==> config.mk <==
export PLATFORM = asap7
export DESIGN_NAME = fetch_sequencer
export DESIGN_NICKNAME = d
export VERILOG_FILES = /design/src/rtl/fetch_sequencer_pkg.sv /design/src/rtl/fetch_sequencer_counter.sv /design/src/rtl/fetch_sequencer.sv
export SDC_FILE = /design/constraint.sdc
export NUM_CORES = 1
export LEC_CHECK = 0
export BUFFER_PORTS_ARGS = -buffer_cell BUFx2_ASAP7_75t_R
export CELL_PAD_IN_SITES_DETAIL_PLACEMENT = 1
export CELL_PAD_IN_SITES_GLOBAL_PLACEMENT = 1
export CORE_ASPECT_RATIO = 1.25
export CORE_MARGIN = 0.5
export CORE_UTILIZATION = 30
export CORNER = TC
export DETAILED_ROUTE_END_ITERATION = 6
export PLACE_DENSITY_LB_ADDON = 0.05
export SLEW_MARGIN = 25
export SYNTH_ARGS = -nofsm -noshare
export SYNTH_HDL_FRONTEND = slang
export SYNTH_SLANG_ARGS = --single-unit
==> constraint.sdc <==
# times in ps, capacitances in fF
create_clock -name clk -period 291 [get_ports clk]
set_input_delay 87.3 -clock clk [delete_from_list [all_inputs] [get_ports clk]]
set_output_delay 87.3 -clock clk [all_outputs]
set_load 3 [all_outputs]
==> src/rtl/fetch_sequencer_pkg.sv <==
// Shared definitions for the fetch sequencer slice.
//   - State encoding (IDLE=0, FETCH=1, DECODE=2, ISSUE=3, HALTED=4, WAIT_STEP=5)
//   - HALT opcode value
//   - Opcode/operand field position helpers, derived from the instruction width
package fetch_sequencer_pkg;

  localparam logic [2:0] ST_IDLE      = 3'd0;
  localparam logic [2:0] ST_FETCH     = 3'd1;
  localparam logic [2:0] ST_DECODE    = 3'd2;
  localparam logic [2:0] ST_ISSUE     = 3'd3;
  localparam logic [2:0] ST_HALTED    = 3'd4;
  localparam logic [2:0] ST_WAIT_STEP = 3'd5;

  typedef enum logic [2:0] {
    S_IDLE      = ST_IDLE,
    S_FETCH     = ST_FETCH,
    S_DECODE    = ST_DECODE,
    S_ISSUE     = ST_ISSUE,
    S_HALTED    = ST_HALTED,
    S_WAIT_STEP = ST_WAIT_STEP
  } state_t;

  localparam int              OPC_W    = 5;
  localparam logic [OPC_W-1:0] OPC_HALT = 5'b00000;

  // Opcode occupies the top OPC_W bits, operand the remainder.
  function automatic int opc_msb(input int db);
    return db - 1;
  endfunction

  function automatic int opc_lsb(input int db);
    return db - OPC_W;
  endfunction

  function automatic int opr_msb(input int db);
    return db - OPC_W - 1;
  endfunction

endpackage

==> src/rtl/fetch_sequencer_counter.sv <==
// fetch_seq_counter: saturating retired-instruction counter.
// Ports:
//   clk   - clock
//   clr   - synchronous clear (active-high)
//   en    - count one event this cycle
//   count - current count, sticks at all-ones
module fetch_seq_counter #(
  parameter int CW = 16
) (
  input  logic          clk,
  input  logic          clr,
  input  logic          en,
  output logic [CW-1:0] count
);

  always_ff @(posedge clk) begin
    if (clr) begin
      count <= '0;
    end else if (en && (count != '1)) begin
      count <= count + CW'(1);
    end
  end

endmodule

==> src/rtl/fetch_sequencer.sv <==
// fetch_sequencer: drives the synchronous program memory address, captures
// the returned instruction and hands it downstream with valid/ready.
// A HALT opcode parks the sequencer; a start pulse resumes at pc+1.
//
// Ports:
//   clk, reset      - clock, synchronous active-high reset
//   start           - begin from IDLE / resume from HALTED
//   pm_addr/pm_data - program memory address (= pc) and read data (1-cycle latency)
//   instr, instr_valid, instr_ready - downstream handshake
//   pc              - address of current/last instruction
//   busy, halted    - status flags
//   retired         - saturating count of accepted instructions
//   step, step_mode - only with FETCH_SEQ_SINGLE_STEP_EN: when step_mode=1,
//                     each accepted instruction waits for a step pulse.
module fetch_sequencer
  import fetch_sequencer_pkg::*;
#(
  parameter int AB = 11,
  parameter int DB = 16,
  parameter int CW = 16
) (
  input  logic          clk,
  input  logic          reset,
  input  logic          start,
  output logic [AB-1:0] pm_addr,
  input  logic [DB-1:0] pm_data,
  output logic [DB-1:0] instr,
  output logic          instr_valid,
  input  logic          instr_ready,
  output logic [AB-1:0] pc,
  output logic          busy,
  output logic          halted,
  output logic [CW-1:0] retired
`ifdef FETCH_SEQ_SINGLE_STEP_EN
  ,
  input  logic          step,
  input  logic          step_mode
`endif
);

  localparam int OPC_MSB = opc_msb(DB);
  localparam int OPC_LSB = opc_lsb(DB);

  state_t           state;
  logic [OPC_W-1:0] opcode;
  logic             accept;

  assign pm_addr = pc;
  assign opcode  = pm_data[OPC_MSB:OPC_LSB];
  // instr_valid is always 1 in ISSUE, so the handshake only needs ready.
  assign accept  = (state == S_ISSUE) && instr_ready;

  always_ff @(posedge clk) begin
    if (reset) begin
      state       <= S_IDLE;
      pc          <= '0;
      instr       <= '0;
      instr_valid <= 1'b0;
      busy        <= 1'b0;
      halted      <= 1'b0;
    end else begin
      case (state)
        S_IDLE: begin
          if (start) begin
            pc    <= '0;
            busy  <= 1'b1;
            state <= S_FETCH;
          end
        end
        // Address is held for one cycle; memory captures Mem[pc] at this edge.
        S_FETCH: begin
          state <= S_DECODE;
        end
        S_DECODE: begin
          instr <= pm_data;
          if (opcode == OPC_HALT) begin
            halted <= 1'b1;
            busy   <= 1'b0;
            state  <= S_HALTED;
          end else begin
            instr_valid <= 1'b1;
            state       <= S_ISSUE;
          end
        end
        S_ISSUE: begin
          if (instr_ready) begin
            instr_valid <= 1'b0;
            pc          <= pc + AB'(1);
`ifdef FETCH_SEQ_SINGLE_STEP_EN
            if (step_mode) begin
              busy  <= 1'b0;
              state <= S_WAIT_STEP;
            end else begin
              state <= S_FETCH;
            end
`else
            state <= S_FETCH;
`endif
          end
        end
        // pc still points at the HALT; resume skips past it.
        S_HALTED: begin
          if (start) begin
            halted <= 1'b0;
            busy   <= 1'b1;
            pc     <= pc + AB'(1);
            state  <= S_FETCH;
          end
        end
`ifdef FETCH_SEQ_SINGLE_STEP_EN
        S_WAIT_STEP: begin
          if (step) begin
            busy  <= 1'b1;
            state <= S_FETCH;
          end
        end
`endif
        default: begin
          busy  <= 1'b0;
          state <= S_IDLE;
        end
      endcase
    end
  end

  fetch_seq_counter #(.CW(CW)) u_retired (
    .clk   (clk),
    .clr   (reset),
    .en    (accept),
    .count (retired)
  );

endmodule

# Word level (Yosys, flattened, before mapping)
# Cells that the tools add are included.
[word_totals] ram_bits=0 mem_count=0 out_inout_bits=57 mem_bits_ro=0 latchBits=0 regBits=49 input_bits=20
[classes] n_shift=0 div=0 n_mul=0 n_mux=17 n_lt_le_gt_ge=0 reduce_logical=14 eq_ne=11 n_addsub=2 n_bitwise=1
[ops] cell="$mux W11" count=3
[ops] cell="$pmux W11 S3" count=1
[ops] cell="$add A16 B1 Y16 const B" count=1
[ops] cell="$ne A16 B16 Y1 const B" count=1
[ops] cell="$pmux W3 S4" count=1
[ops] cell="$add A11 B1 Y11 const B" count=1
[ops] cell="$ne A2 B2 Y1 const B" count=5
[ops] cell="$mux W3" count=3
[ops] cell="$reduce_and A3 Y1" count=3
[ops] cell="$eq A3 B2 Y1 const B" count=2
[ops] cell="$mux W1" count=6
[ops] cell="$logic_not A5 Y1" count=1
[ops] cell="$pmux W1 S2" count=2
[ops] cell="$reduce_and A4 Y1" count=1
[ops] cell="$reduce_bool A2 Y1" count=2
[ops] cell="$reduce_or A2 Y1" count=2
[ops] cell="$eq A3 B1 Y1 const B" count=1
[ops] cell="$eq A3 B3 Y1 const B" count=1
[ops] cell="$logic_not A3 Y1" count=1
[ops] cell="$pmux W1 S3" count=1
[ops] cell="$reduce_bool A3 Y1" count=1
[ops] cell="$logic_and A1 B1 Y1" count=2
[ops] cell="$ne A2 B1 Y1 const B" count=1
[ops] cell="$reduce_and A2 Y1" count=1
[ops] cell="$not A1 Y1" count=1

# Logic depth before layout (Yosys ltp)
# Gate-level depths: netlist of the first run.
[logic_depth] word_depth=4 depth_mapped=7

# By module
# From an unflattened synthesis of the first run, not the netlist that was laid out.
[unflattened] hier_cells=296 hier_area_um2=36.640
[by_module_without_submodules] module="fetch_sequencer" area_each_um2=23.561 seq_area_each_um2=9.623 n_inst=1 cells_per_inst=201
[by_module_without_submodules] module="fetch_seq_counter" area_each_um2=13.078 seq_area_each_um2=4.666 n_inst=1 cells_per_inst=95

# Worst setup path before layout of the first run
# No wires, ideal clock.
[synth_timing] path_kind="flip-flop to flip-flop" start="register u_retired.count[1]" end="register u_retired.count[14]" path_buffers=1 path_slack_ps=16.7 required_ps=270.7 stages_incl_launch_ff=7 arrival_time_ps=254.0 path_cell_list="DFFHQNx1 -> OR4x1 -> BUFx6f -> OR4x2 -> NAND2x2 -> OR4x1 -> AND3x1"
[synth_between] elab_chain_len=2 word_cells_on_any_way=3 cone_classes="add/sub (1); eq/ne (1); reduce/logical (1)"
[synth_rtl] element="from (decl)" line="fetch_sequencer_counter.sv:13" text="output logic [CW-1:0] count"
[synth_rtl] element="from (signal assigned)" line="fetch_sequencer_counter.sv:20" text="count <= count + CW'(1);"
[synth_rtl] element="parallel branches: the longest is 2 deep, another holds $add A16 B1 Y16"
# Several ways; the timed one is not identified.
# A chain may end at the register's enable or synchronous reset.

# Worst setup path after layout of the first run
[layout_timing] start="register u_retired.count[3]" end="register u_retired.count[14]"
# The elaborated chain is that of the path after synthesis.

==> results of run 1 <==
==> per-stage QoR <==
stage / instances / hold WS (ps) / cell area [sq um]
2_1_floorplan: 272 / 54.7 / 34.2
3_3_place_gp: 437 / 59.2 / 42.6
3_5_place_dp: 437 / 58.6 / 42.6
4_1_cts: 445 / 50.2 / 43.6
5_1_grt: 445 / 48.0 / 43.6
6_report: 445 / 51.7 / 43.6
==> cell families (layout without fill, tap and decap cells) <==
| family | count (synthesis) | in the layout | share of synthesized area [%] |
|---|---|---|---|
| compound gates | 43 | 43 | 14.7 |
| xor+xnor | 10 | 10 | 4.77 |
| buf+inv | 74 | 159 | 11.7 |
| flops | 49 | 49 | 41.8 |
| simple gates | 96 | 96 | 27.1 |
==> worst max-delay path by stage <==
stage                        from             endpoint  slack (ps)  cells past startpoint
6_report       u_retired.count[3]  u_retired.count[14]          23                      5
5_1_grt        u_retired.count[4]           retired[4]          14                      3
4_1_cts        u_retired.count[4]           retired[4]          21                      3
3_5_place_dp          instr_ready  u_retired.count[13]           5                      6
3_3_place_gp          instr_ready  u_retired.count[13]           7                      6
2_1_floorplan  u_retired.count[1]  u_retired.count[14]          17                      6
==> cells in the final DEF (no fill, tap or decap), types with 8 or more instances in the layout <==
cell / count
INVx1: 50
OR3x1: 10
BUFx2: 76
AND2x2: 14
AND3x1: 12
NOR2x1: 8
DFFHQNx1: 49
NAND2x1: 25
OA211x2: 19
OA21x2: 8
BUFx3: 23
OR4x1: 9
XNOR2x2: 8
==> metal layers <==
metal / track usage [%] / vias to the layer above
M1: - / 1035
M2: 13.9 / 1304
M3: 13.3 / 105
M4: 2.02 / 50
M5: 2.67 / 0
M6: 0 / 0
M7: 0 / -
==> power by group through the flow <==
| stage | registers (mW) | clock network (mW) | logic (mW) |
|---|---|---|---|
| 2_1_floorplan | 0.229 | 0 | 0.0527 |
| 3_3_place_gp | 0.230 | 0 | 0.0735 |
| 3_5_place_dp | 0.230 | 0 | 0.0737 |
| 4_1_cts | 0.221 | 0.127 | 0.0741 |
| 5_1_grt | 0.222 | 0.133 | 0.0778 |
| 6_report | 0.221 | 0.123 | 0.0731 |
==> final cells by class <==
cell class	instances	area, sq um	area share (%)
Multi-Input combinational cell	149	15.9	36.6
Clock buffer	8	0.948	2.17
Tap cell	88	2.57	5.89
Inverter	52	2.30	5.28
Sequential cell	49	14.3	32.8
Timing Repair Buffer	99	7.55	17.3
==> flip-flops by register name, indices dropped and copies added, names as in the netlist <==
name / flops
instr: 16
u_retired.count: 16
pc: 11
state: 3
busy: 1
halted: 1
instr_valid: 1
==> tightest hold or removal path, cell delays in order <==
cell	delay, ps
BUFx2	16
NAND2x1	8
AND4x1	16
==> results_dict.tcl, run 1 <==
set metrics [dict create \
    chipHeight_um 12.9 \
    first_global_vias 2507 \
    status "completed" \
    p_per_area_mw_per_mm2 9580 \
    crit_path_max_incr_delay_ps 64 \
    io_buffers 76 \
    reg2reg_from "u_retired.count[3]" \
    cp_max_fo 8 \
    cp_num_buf_inv 0 \
    fin_setup_tns_ps 0 \
    fin_util_pct 38.6 \
    die_area_sq_um 137 \
    fin_ws_ps 23.5 \
    cts_hold_buf 0 \
    yosys-top-cells-area "DFFHQNx1, OA211x2, INVx1" \
    seqPwrFrac_pct 53.0 \
    avgViaCountPerCell 5.60 \
    p_clk_share_pct 29.5 \
    routed_wl_um 691 \
    setup_viol 0 \
    detailed_place_hpwl_um 523 \
    holdCritPathClass "input pin to flip-flop" \
    clkSinkCount 49 \
    crit_path_cell_trace "OR4x1 -> OR4x2 -> NAND2x2 -> OR4x1 -> AND3x1" \
    m3WireLength_um 342 \
    clockBufferDepth 2 \
    ys_types 32 \
    path_class "flip-flop to flip-flop" \
    dr.max_layer_used "M5" \
    p_int_mw 0.307 \
    coreArea_sq_um 113 \
    period_share_pct 91.9 \
    m4_length_um 34 \
    vias 2494 \
    rsz0062_at_grt "no" \
    crit_path_top_delay_cell "DFFHQNx1" \
    syn_avg_cell_area_sq_um 0.126 \
    path_delay_family "simple AND/OR/NAND/NOR gates" \
    reg2reg_depth 5 \
    cts_resized 0 \
    whs_path_depth 3 \
    yosysTopAreaCellShare_pct 41.8 \
    routabilityCongestion 0.534 \
    syn_area_sq_um 34.2 \
    initial_core_util_pct 30.3 \
    min-delay-start "instr_ready" \
    worstHoldEndpoint "state[1]" \
    p_switching_mw 0.111 \
    wl_m2_um 283 \
    grt_pass1_wl_um 1130 \
    pwr-share-comb_pct 17.5 \
    drv_slew 0 \
    yosysTopAreaCell "DFFHQNx1" \
    synth-seq-area-share_pct 41.8 \
    ios 77 \
    netlist_instances 272 \
    drcViolationCount 0 \
    drt-pass1-iter-count 2 \
    fmax_mhz 3740 \
    cts_setup_buffers 0 \
    hold_viol 0 \
    row_count 44 \
    final_nets 376 \
    drt-initial-drc-count 55 \
    irDropWorstVdd_mv 2.76 \
    cts-htree-levels 2 \
    p_sw_share_pct 26.5 \
    clk_pin_slew_ps 27 \
    async_flop_share_pct 0 \
    synthesis.nets 292 \
    skew_ps 3.92 \
    cts_tree "built" \
    critPathCaptureType "flip-flop" \
    layout-drive-gt1-share_pct 47.1 \
    ys_top_cells_by_count "INVx1, DFFHQNx1, NAND2x1" \
    die_w_um 10.6 \
    reg2reg_to "u_retired.count[14]" \
    track_usage_pct 6.57 \
    r2r_slack_ps 23 \
    start_kind "flip-flop" \
    grt_max_degree 32 \
    crit_path_frequent_cell "OR4x1" \
    drtAntennaViolNets 0 \
    totalPowerFinal_mw 0.418 \
    synth_seq_cells 49 \
    min_period_ps 268 \
    power.leakage_nw 43.1 \
    dp_slack_ps 4.88 \
    drv_cap 0 \
    wire_per_inst_um 1.55 \
    tightest_slew_ps 82.5 \
    ys_warn_count 1 \
    num-fill-cells 740 \
    slew_headroom_pct 74.2 \
    area_growth_pct 27.4 \
    overflow 0 \
    yosysMostFrequentCell "INVx1" \
    arrival_ps 315 \
    root_buffer "BUFx4" \
    crit_required_ps 338 \
    n_antenna_cell 0 \
    insertion_delay_ps 59 \
    cts_buffers 5 \
    synth_ff_type "DFFHQNx1" \
]
Note: power is estimated with default switching activity, not from simulation.
==> inputs of run 2 (changes only) <==
- ABC_AREA: unset -> 1
==> run 2 against run 1 <==
- sequential share of layout area decreased by 4.2 points
- first-iteration DRC count decreased by 15%
- critical path type is now flip-flop to output port
- final area increased by 15%
- largest cell class unchanged
- highest routed layer unchanged
==> results_dict.tcl, run 2 <==
set metrics [dict create \
    drv_cap 0 \
    yosysTopAreaCellShare_pct 34.6 \
    ys_types 28 \
    cts_buffers 5 \
    reg2reg_to "u_retired.count[14]" \
    synth-seq-area-share_pct 34.6 \
    coreArea_sq_um 135 \
    yosysTopAreaCell "DFFHQNx1" \
    power.leakage_nw 46.3 \
    setup_viol 0 \
    avgViaCountPerCell 5.48 \
    root_buffer "BUFx4" \
    netlist_instances 339 \
    holdCritPathClass "input pin to flip-flop" \
    min-delay-start "pm_data[3]" \
    period_share_pct 95.4 \
    whs_path_depth 2 \
    r2r_slack_ps 25 \
    ys_top_cells_by_count "INVx1, DFFHQNx1, NOR2x1" \
    insertion_delay_ps 59 \
    synthesis.nets 359 \
    grt_max_degree 22 \
    start_kind "flip-flop" \
    clockBufferDepth 2 \
    drt-initial-drc-count 47 \
    cts-htree-levels 2 \
    cts_tree "built" \
    drv_slew 0 \
    n_antenna_cell 0 \
    drcViolationCount 0 \
    syn_area_sq_um 41.3 \
    ios 77 \
    arrival_ps 190 \
    track_usage_pct 6.53 \
    die_area_sq_um 162 \
    routabilityCongestion 0.501 \
    critPathCaptureType "output port" \
    io_buffers 76 \
    tightest_slew_ps 62.3 \
    ys_warn_count 1 \
    synth_ff_type "DFFHQNx1" \
    wire_per_inst_um 1.60 \
    syn_avg_cell_area_sq_um 0.122 \
    most-common-layout-cells "BUFx2, INVx1, DFFHQNx1" \
    chipHeight_um 14.1 \
    initial_core_util_pct 30.6 \
    cts_resized 0 \
    grt_pass1_wl_um 1380 \
    final_nets 433 \
    path_class "flip-flop to output port" \
    die_w_um 11.5 \
    yosysMostFrequentCell "INVx1" \
    async_flop_share_pct 0 \
    skew_ps 4.00 \
    num-fill-cells 865 \
    min_period_ps 278 \
    largest_registers "instr (16), u_retired.count (16), pc (11)" \
    rsz0062_at_grt "no" \
    layout-drive-gt1-share_pct 42.0 \
    p_per_area_mw_per_mm2 14200 \
    crit_required_ps 204 \
    worstHoldEndpoint "instr[3]" \
    reg2reg_from "u_retired.count[4]" \
    fin_setup_tns_ps 0 \
    drtAntennaViolNets 0 \
    cts_hold_buf 0 \
    fin_util_pct 37.0 \
    overflow 0 \
    vias 2797 \
    fmax_mhz 3600 \
    layout_commonest_cell "BUFx2" \
    routed_wl_um 816 \
    hold_viol 0 \
    first_global_vias 2989 \
    status "completed" \
    yosys-top-cells-area "DFFHQNx1, OA21x2, NOR2x1" \
    area_growth_pct 21.0 \
    clk_pin_slew_ps 29 \
    clkSinkCount 49 \
    slew_headroom_pct 80.5 \
    synth_seq_cells 49 \
    detailed_place_hpwl_um 645 \
    reg2reg_depth 8 \
    row_count 48 \
    cts_setup_buffers 0 \
    cp_max_fo 4 \
    irDropWorstVdd_mv 4.82 \
    drt-pass1-iter-count 2 \
]
[run 2: area by class of cell]
class | count | area, sq um | share of cell area, %
Sequential cell | 49 | 14.3 | 28.6
Timing Repair Buffer | 87 | 6.68 | 13.3
Clock buffer | 8 | 0.991 | 1.98
Multi-Input combinational cell | 207 | 22.3 | 44.6
Tap cell | 96 | 2.80 | 5.60
Inverter | 63 | 2.96 | 5.92
[run 2: worst max path at each step]
stage / startpoint / to / slack [ps] / depth (start not counted)
3_5_place_dp: instr_ready / u_retired.count[1] / 11 / 9
2_1_floorplan: state[2] / pc[10] / 39 / 7
3_3_place_gp: instr_ready / u_retired.count[13] / 12 / 9
5_1_grt: pc[8] / pc[8] / 4 / 2
6_report: u_retired.count[12] / retired[12] / 13 / 2
4_1_cts: pc[8] / pm_addr[8] / 11 / 2
[run 2: cell families (layout without fill, tap and decap cells)]
group / count (synthesis) / in the layout / synth area share [%]
AO/OA/AOI/OAI: 90 / 90 / 24.0
XOR/XNOR: 6 / 6 / 2.33
buffers and inverters: 83 / 158 / 11.5
flip-flops: 49 / 49 / 34.6
AND/OR/NAND/NOR: 111 / 111 / 27.6
[run 2: routing by layer]
| metal | up-vias | global-route usage, % | wire length, um |
|---|---|---|---|
| M4 | 35 | 2.13 | 50 |
| M2 | 1461 | 13.5 | 327 |
| M1 | 1191 | - | - |
| M3 | 110 | 13.9 | 409 |
| M7 | - | 0 | 0 |
| M5 | 0 | 2.12 | 28 |
| M6 | 0 | 0 | 0 |
[run 2: critical path, stage by stage, from the launching register on]
cell      delay (ps)
DFFHQNx1          71
INVx1             31
BUFx2             31
[run 2: per-stage QoR]
stage | setup slack [ps] | instance area (sq um) | std cells | power (mW) | hold WS [ps]
2_1_floorplan | 39.3 | 41.3 | 339 | 0.536 | 56.2
3_3_place_gp | 12.1 | 49.0 | 502 | 0.594 | 58.2
3_5_place_dp | 10.6 | 49.0 | 502 | 0.594 | 59.4
4_1_cts | 10.8 | 50.0 | 510 | 0.719 | 45.5
5_1_grt | 4.21 | 50.0 | 510 | 0.738 | 43.5
6_report | 13.4 | 50.0 | 510 | 0.709 | 46.9
[run 2: report_power, final]
group / switching [mW] / total [mW] / leakage, nW / internal (mW)
Combinational: 0.180 / 0.311 / 34.2 / 0.131
Sequential: 0.0135 / 0.269 / 10.8 / 0.255
Clock: 0.0664 / 0.130 / 1.28 / 0.0634
==> inputs of run 3 (changes only) <==
- CORE_UTILIZATION: 30 -> 42
==> run 3 against run 2 <==
- non-clock buffer count is 1 lower
- setup slack lost 2.4 ps
- die area fell by 26%
- largest cell class unchanged
==> results_dict.tcl, run 3 (synthesis gave the netlist of run 2 again) <==
set metrics [dict create \
    status "completed" \
    holdCritPathClass "input pin to flip-flop" \
    hold_viol 0 \
    largest_registers "instr (16), u_retired.count (16), pc (11)" \
    drv_cap 0 \
    p_per_area_mw_per_mm2 14800 \
    first_global_vias 3004 \
    irDropWorstVdd_mv 4.78 \
    clockBufferDepth 2 \
    power.leakage_nw 46.6 \
    slew_headroom_pct 81.1 \
    drt-pass1-iter-count 3 \
    setup_viol 0 \
    final_cells 493 \
    drv_slew 0 \
    crit_path_max_incr_delay_ps 72 \
    grt_max_degree 18 \
    cts-htree-levels 2 \
    start_kind "flip-flop" \
    cts_buffers 5 \
    clk_pin_slew_ps 30 \
    cp_max_fo 4 \
    final_nets 432 \
    design_area_sq_um 49.7 \
    dp_cells 485 \
    most-common-layout-cells "BUFx2, INVx1, DFFHQNx1" \
    critPathCaptureType "output port" \
    overflow 0 \
    rsz0062_at_grt "no" \
    routabilityCongestion 0.533 \
    clkSinkCount 49 \
    num-fill-cells 740 \
    track_usage_pct 8.22 \
    ios 77 \
    period_share_pct 96.2 \
    fin_setup_tns_ps 0 \
    avgViaCountPerCell 5.71 \
    crit_required_ps 204 \
    tightest_slew_ps 60.6 \
    arrival_ps 193 \
    crit_path_cell_trace "INVx1 -> BUFx2" \
    wire_per_inst_um 1.53 \
    cts_setup_buffers 0 \
    drtAntennaViolNets 0 \
    initial_core_util_pct 43.5 \
    fmax_mhz 3570 \
    vias 2817 \
    dpl-instance-area_sq_um 48.4 \
    io_buffers 76 \
    drt-initial-drc-count 19 \
    insertion_delay_ps 59 \
    drcViolationCount 0 \
    layout_commonest_cell "BUFx2" \
    die_w_um 9.87 \
    n_antenna_cell 0 \
    fin_ws_ps 11.0 \
    chipHeight_um 12.1 \
    routed_wl_um 756 \
    row_count 40 \
    layout-drive-gt1-share_pct 41.9 \
    die_area_sq_um 119 \
    skew_ps 3.73 \
    cts_resized 0 \
    fin_util_pct 52.3 \
    holdWs_ps 47.1 \
    crit_path_top_delay_cell "DFFHQNx1" \
    area_growth_pct 20.2 \
    cts_tree "built" \
    cts_hold_buf 0 \
    totalPowerFinal_mw 0.735 \
    dp_slack_ps 11.6 \
    grt_pass1_wl_um 1290 \
    path_class "flip-flop to output port" \
    detailed_place_hpwl_um 608 \
    coreArea_sq_um 95.1 \
    root_buffer "BUFx4" \
    min_period_ps 280 \
]
-- run 3: cell types whose count changed in the layout (fill, tap and decap cells not counted) --
| cell | delta |
|---|---|
| BUFx2 | -1 |
| BUFx24 | +1 |
| BUFx3 | +1 |
| BUFx6f | -2 |
-- run 3: cell type report --
cell class                      count  area, sq um  area share [%]
Multi-Input combinational cell    207         22.3            44.9
Sequential cell                    49         14.3            28.7
Inverter                           63         2.96            5.95
Clock buffer                        8         1.36            2.73
Timing Repair Buffer               86         6.47            13.0
Tap cell                           80         2.33            4.69
-- run 3: path summary, 6_finish.rpt --
check                  start        to  slack (ps)  depth (start not counted)
hold / removal    pm_data[6]  instr[6]          47                          2
setup / recovery       pc[8]     pc[8]          11                          2
setup reg to reg    state[0]     pc[1]          20                          8
hold reg to reg        pc[7]     pc[7]          59                          1
-- run 3: layer usage --
metal	GRT usage, %	up-vias	routed length, um
M7	0	-	0
M6	0	0	0
M5	2.86	0	33
M4	2.55	50	36
M3	17.5	107	389
M2	17.0	1471	297
M1	-	1189	-
-- run 3: report_power, final --
| group | switching, mW | internal (mW) |
|---|---|---|
| clock network | 0.0679 | 0.0941 |
| registers | 0.0132 | 0.255 |
| logic | 0.179 | 0.126 |
-- run 3: worst max-delay path: cells and delay by family, from the launching register on --
kind	cells	cell delay, ps
buf+inv	2	62
flops	1	72
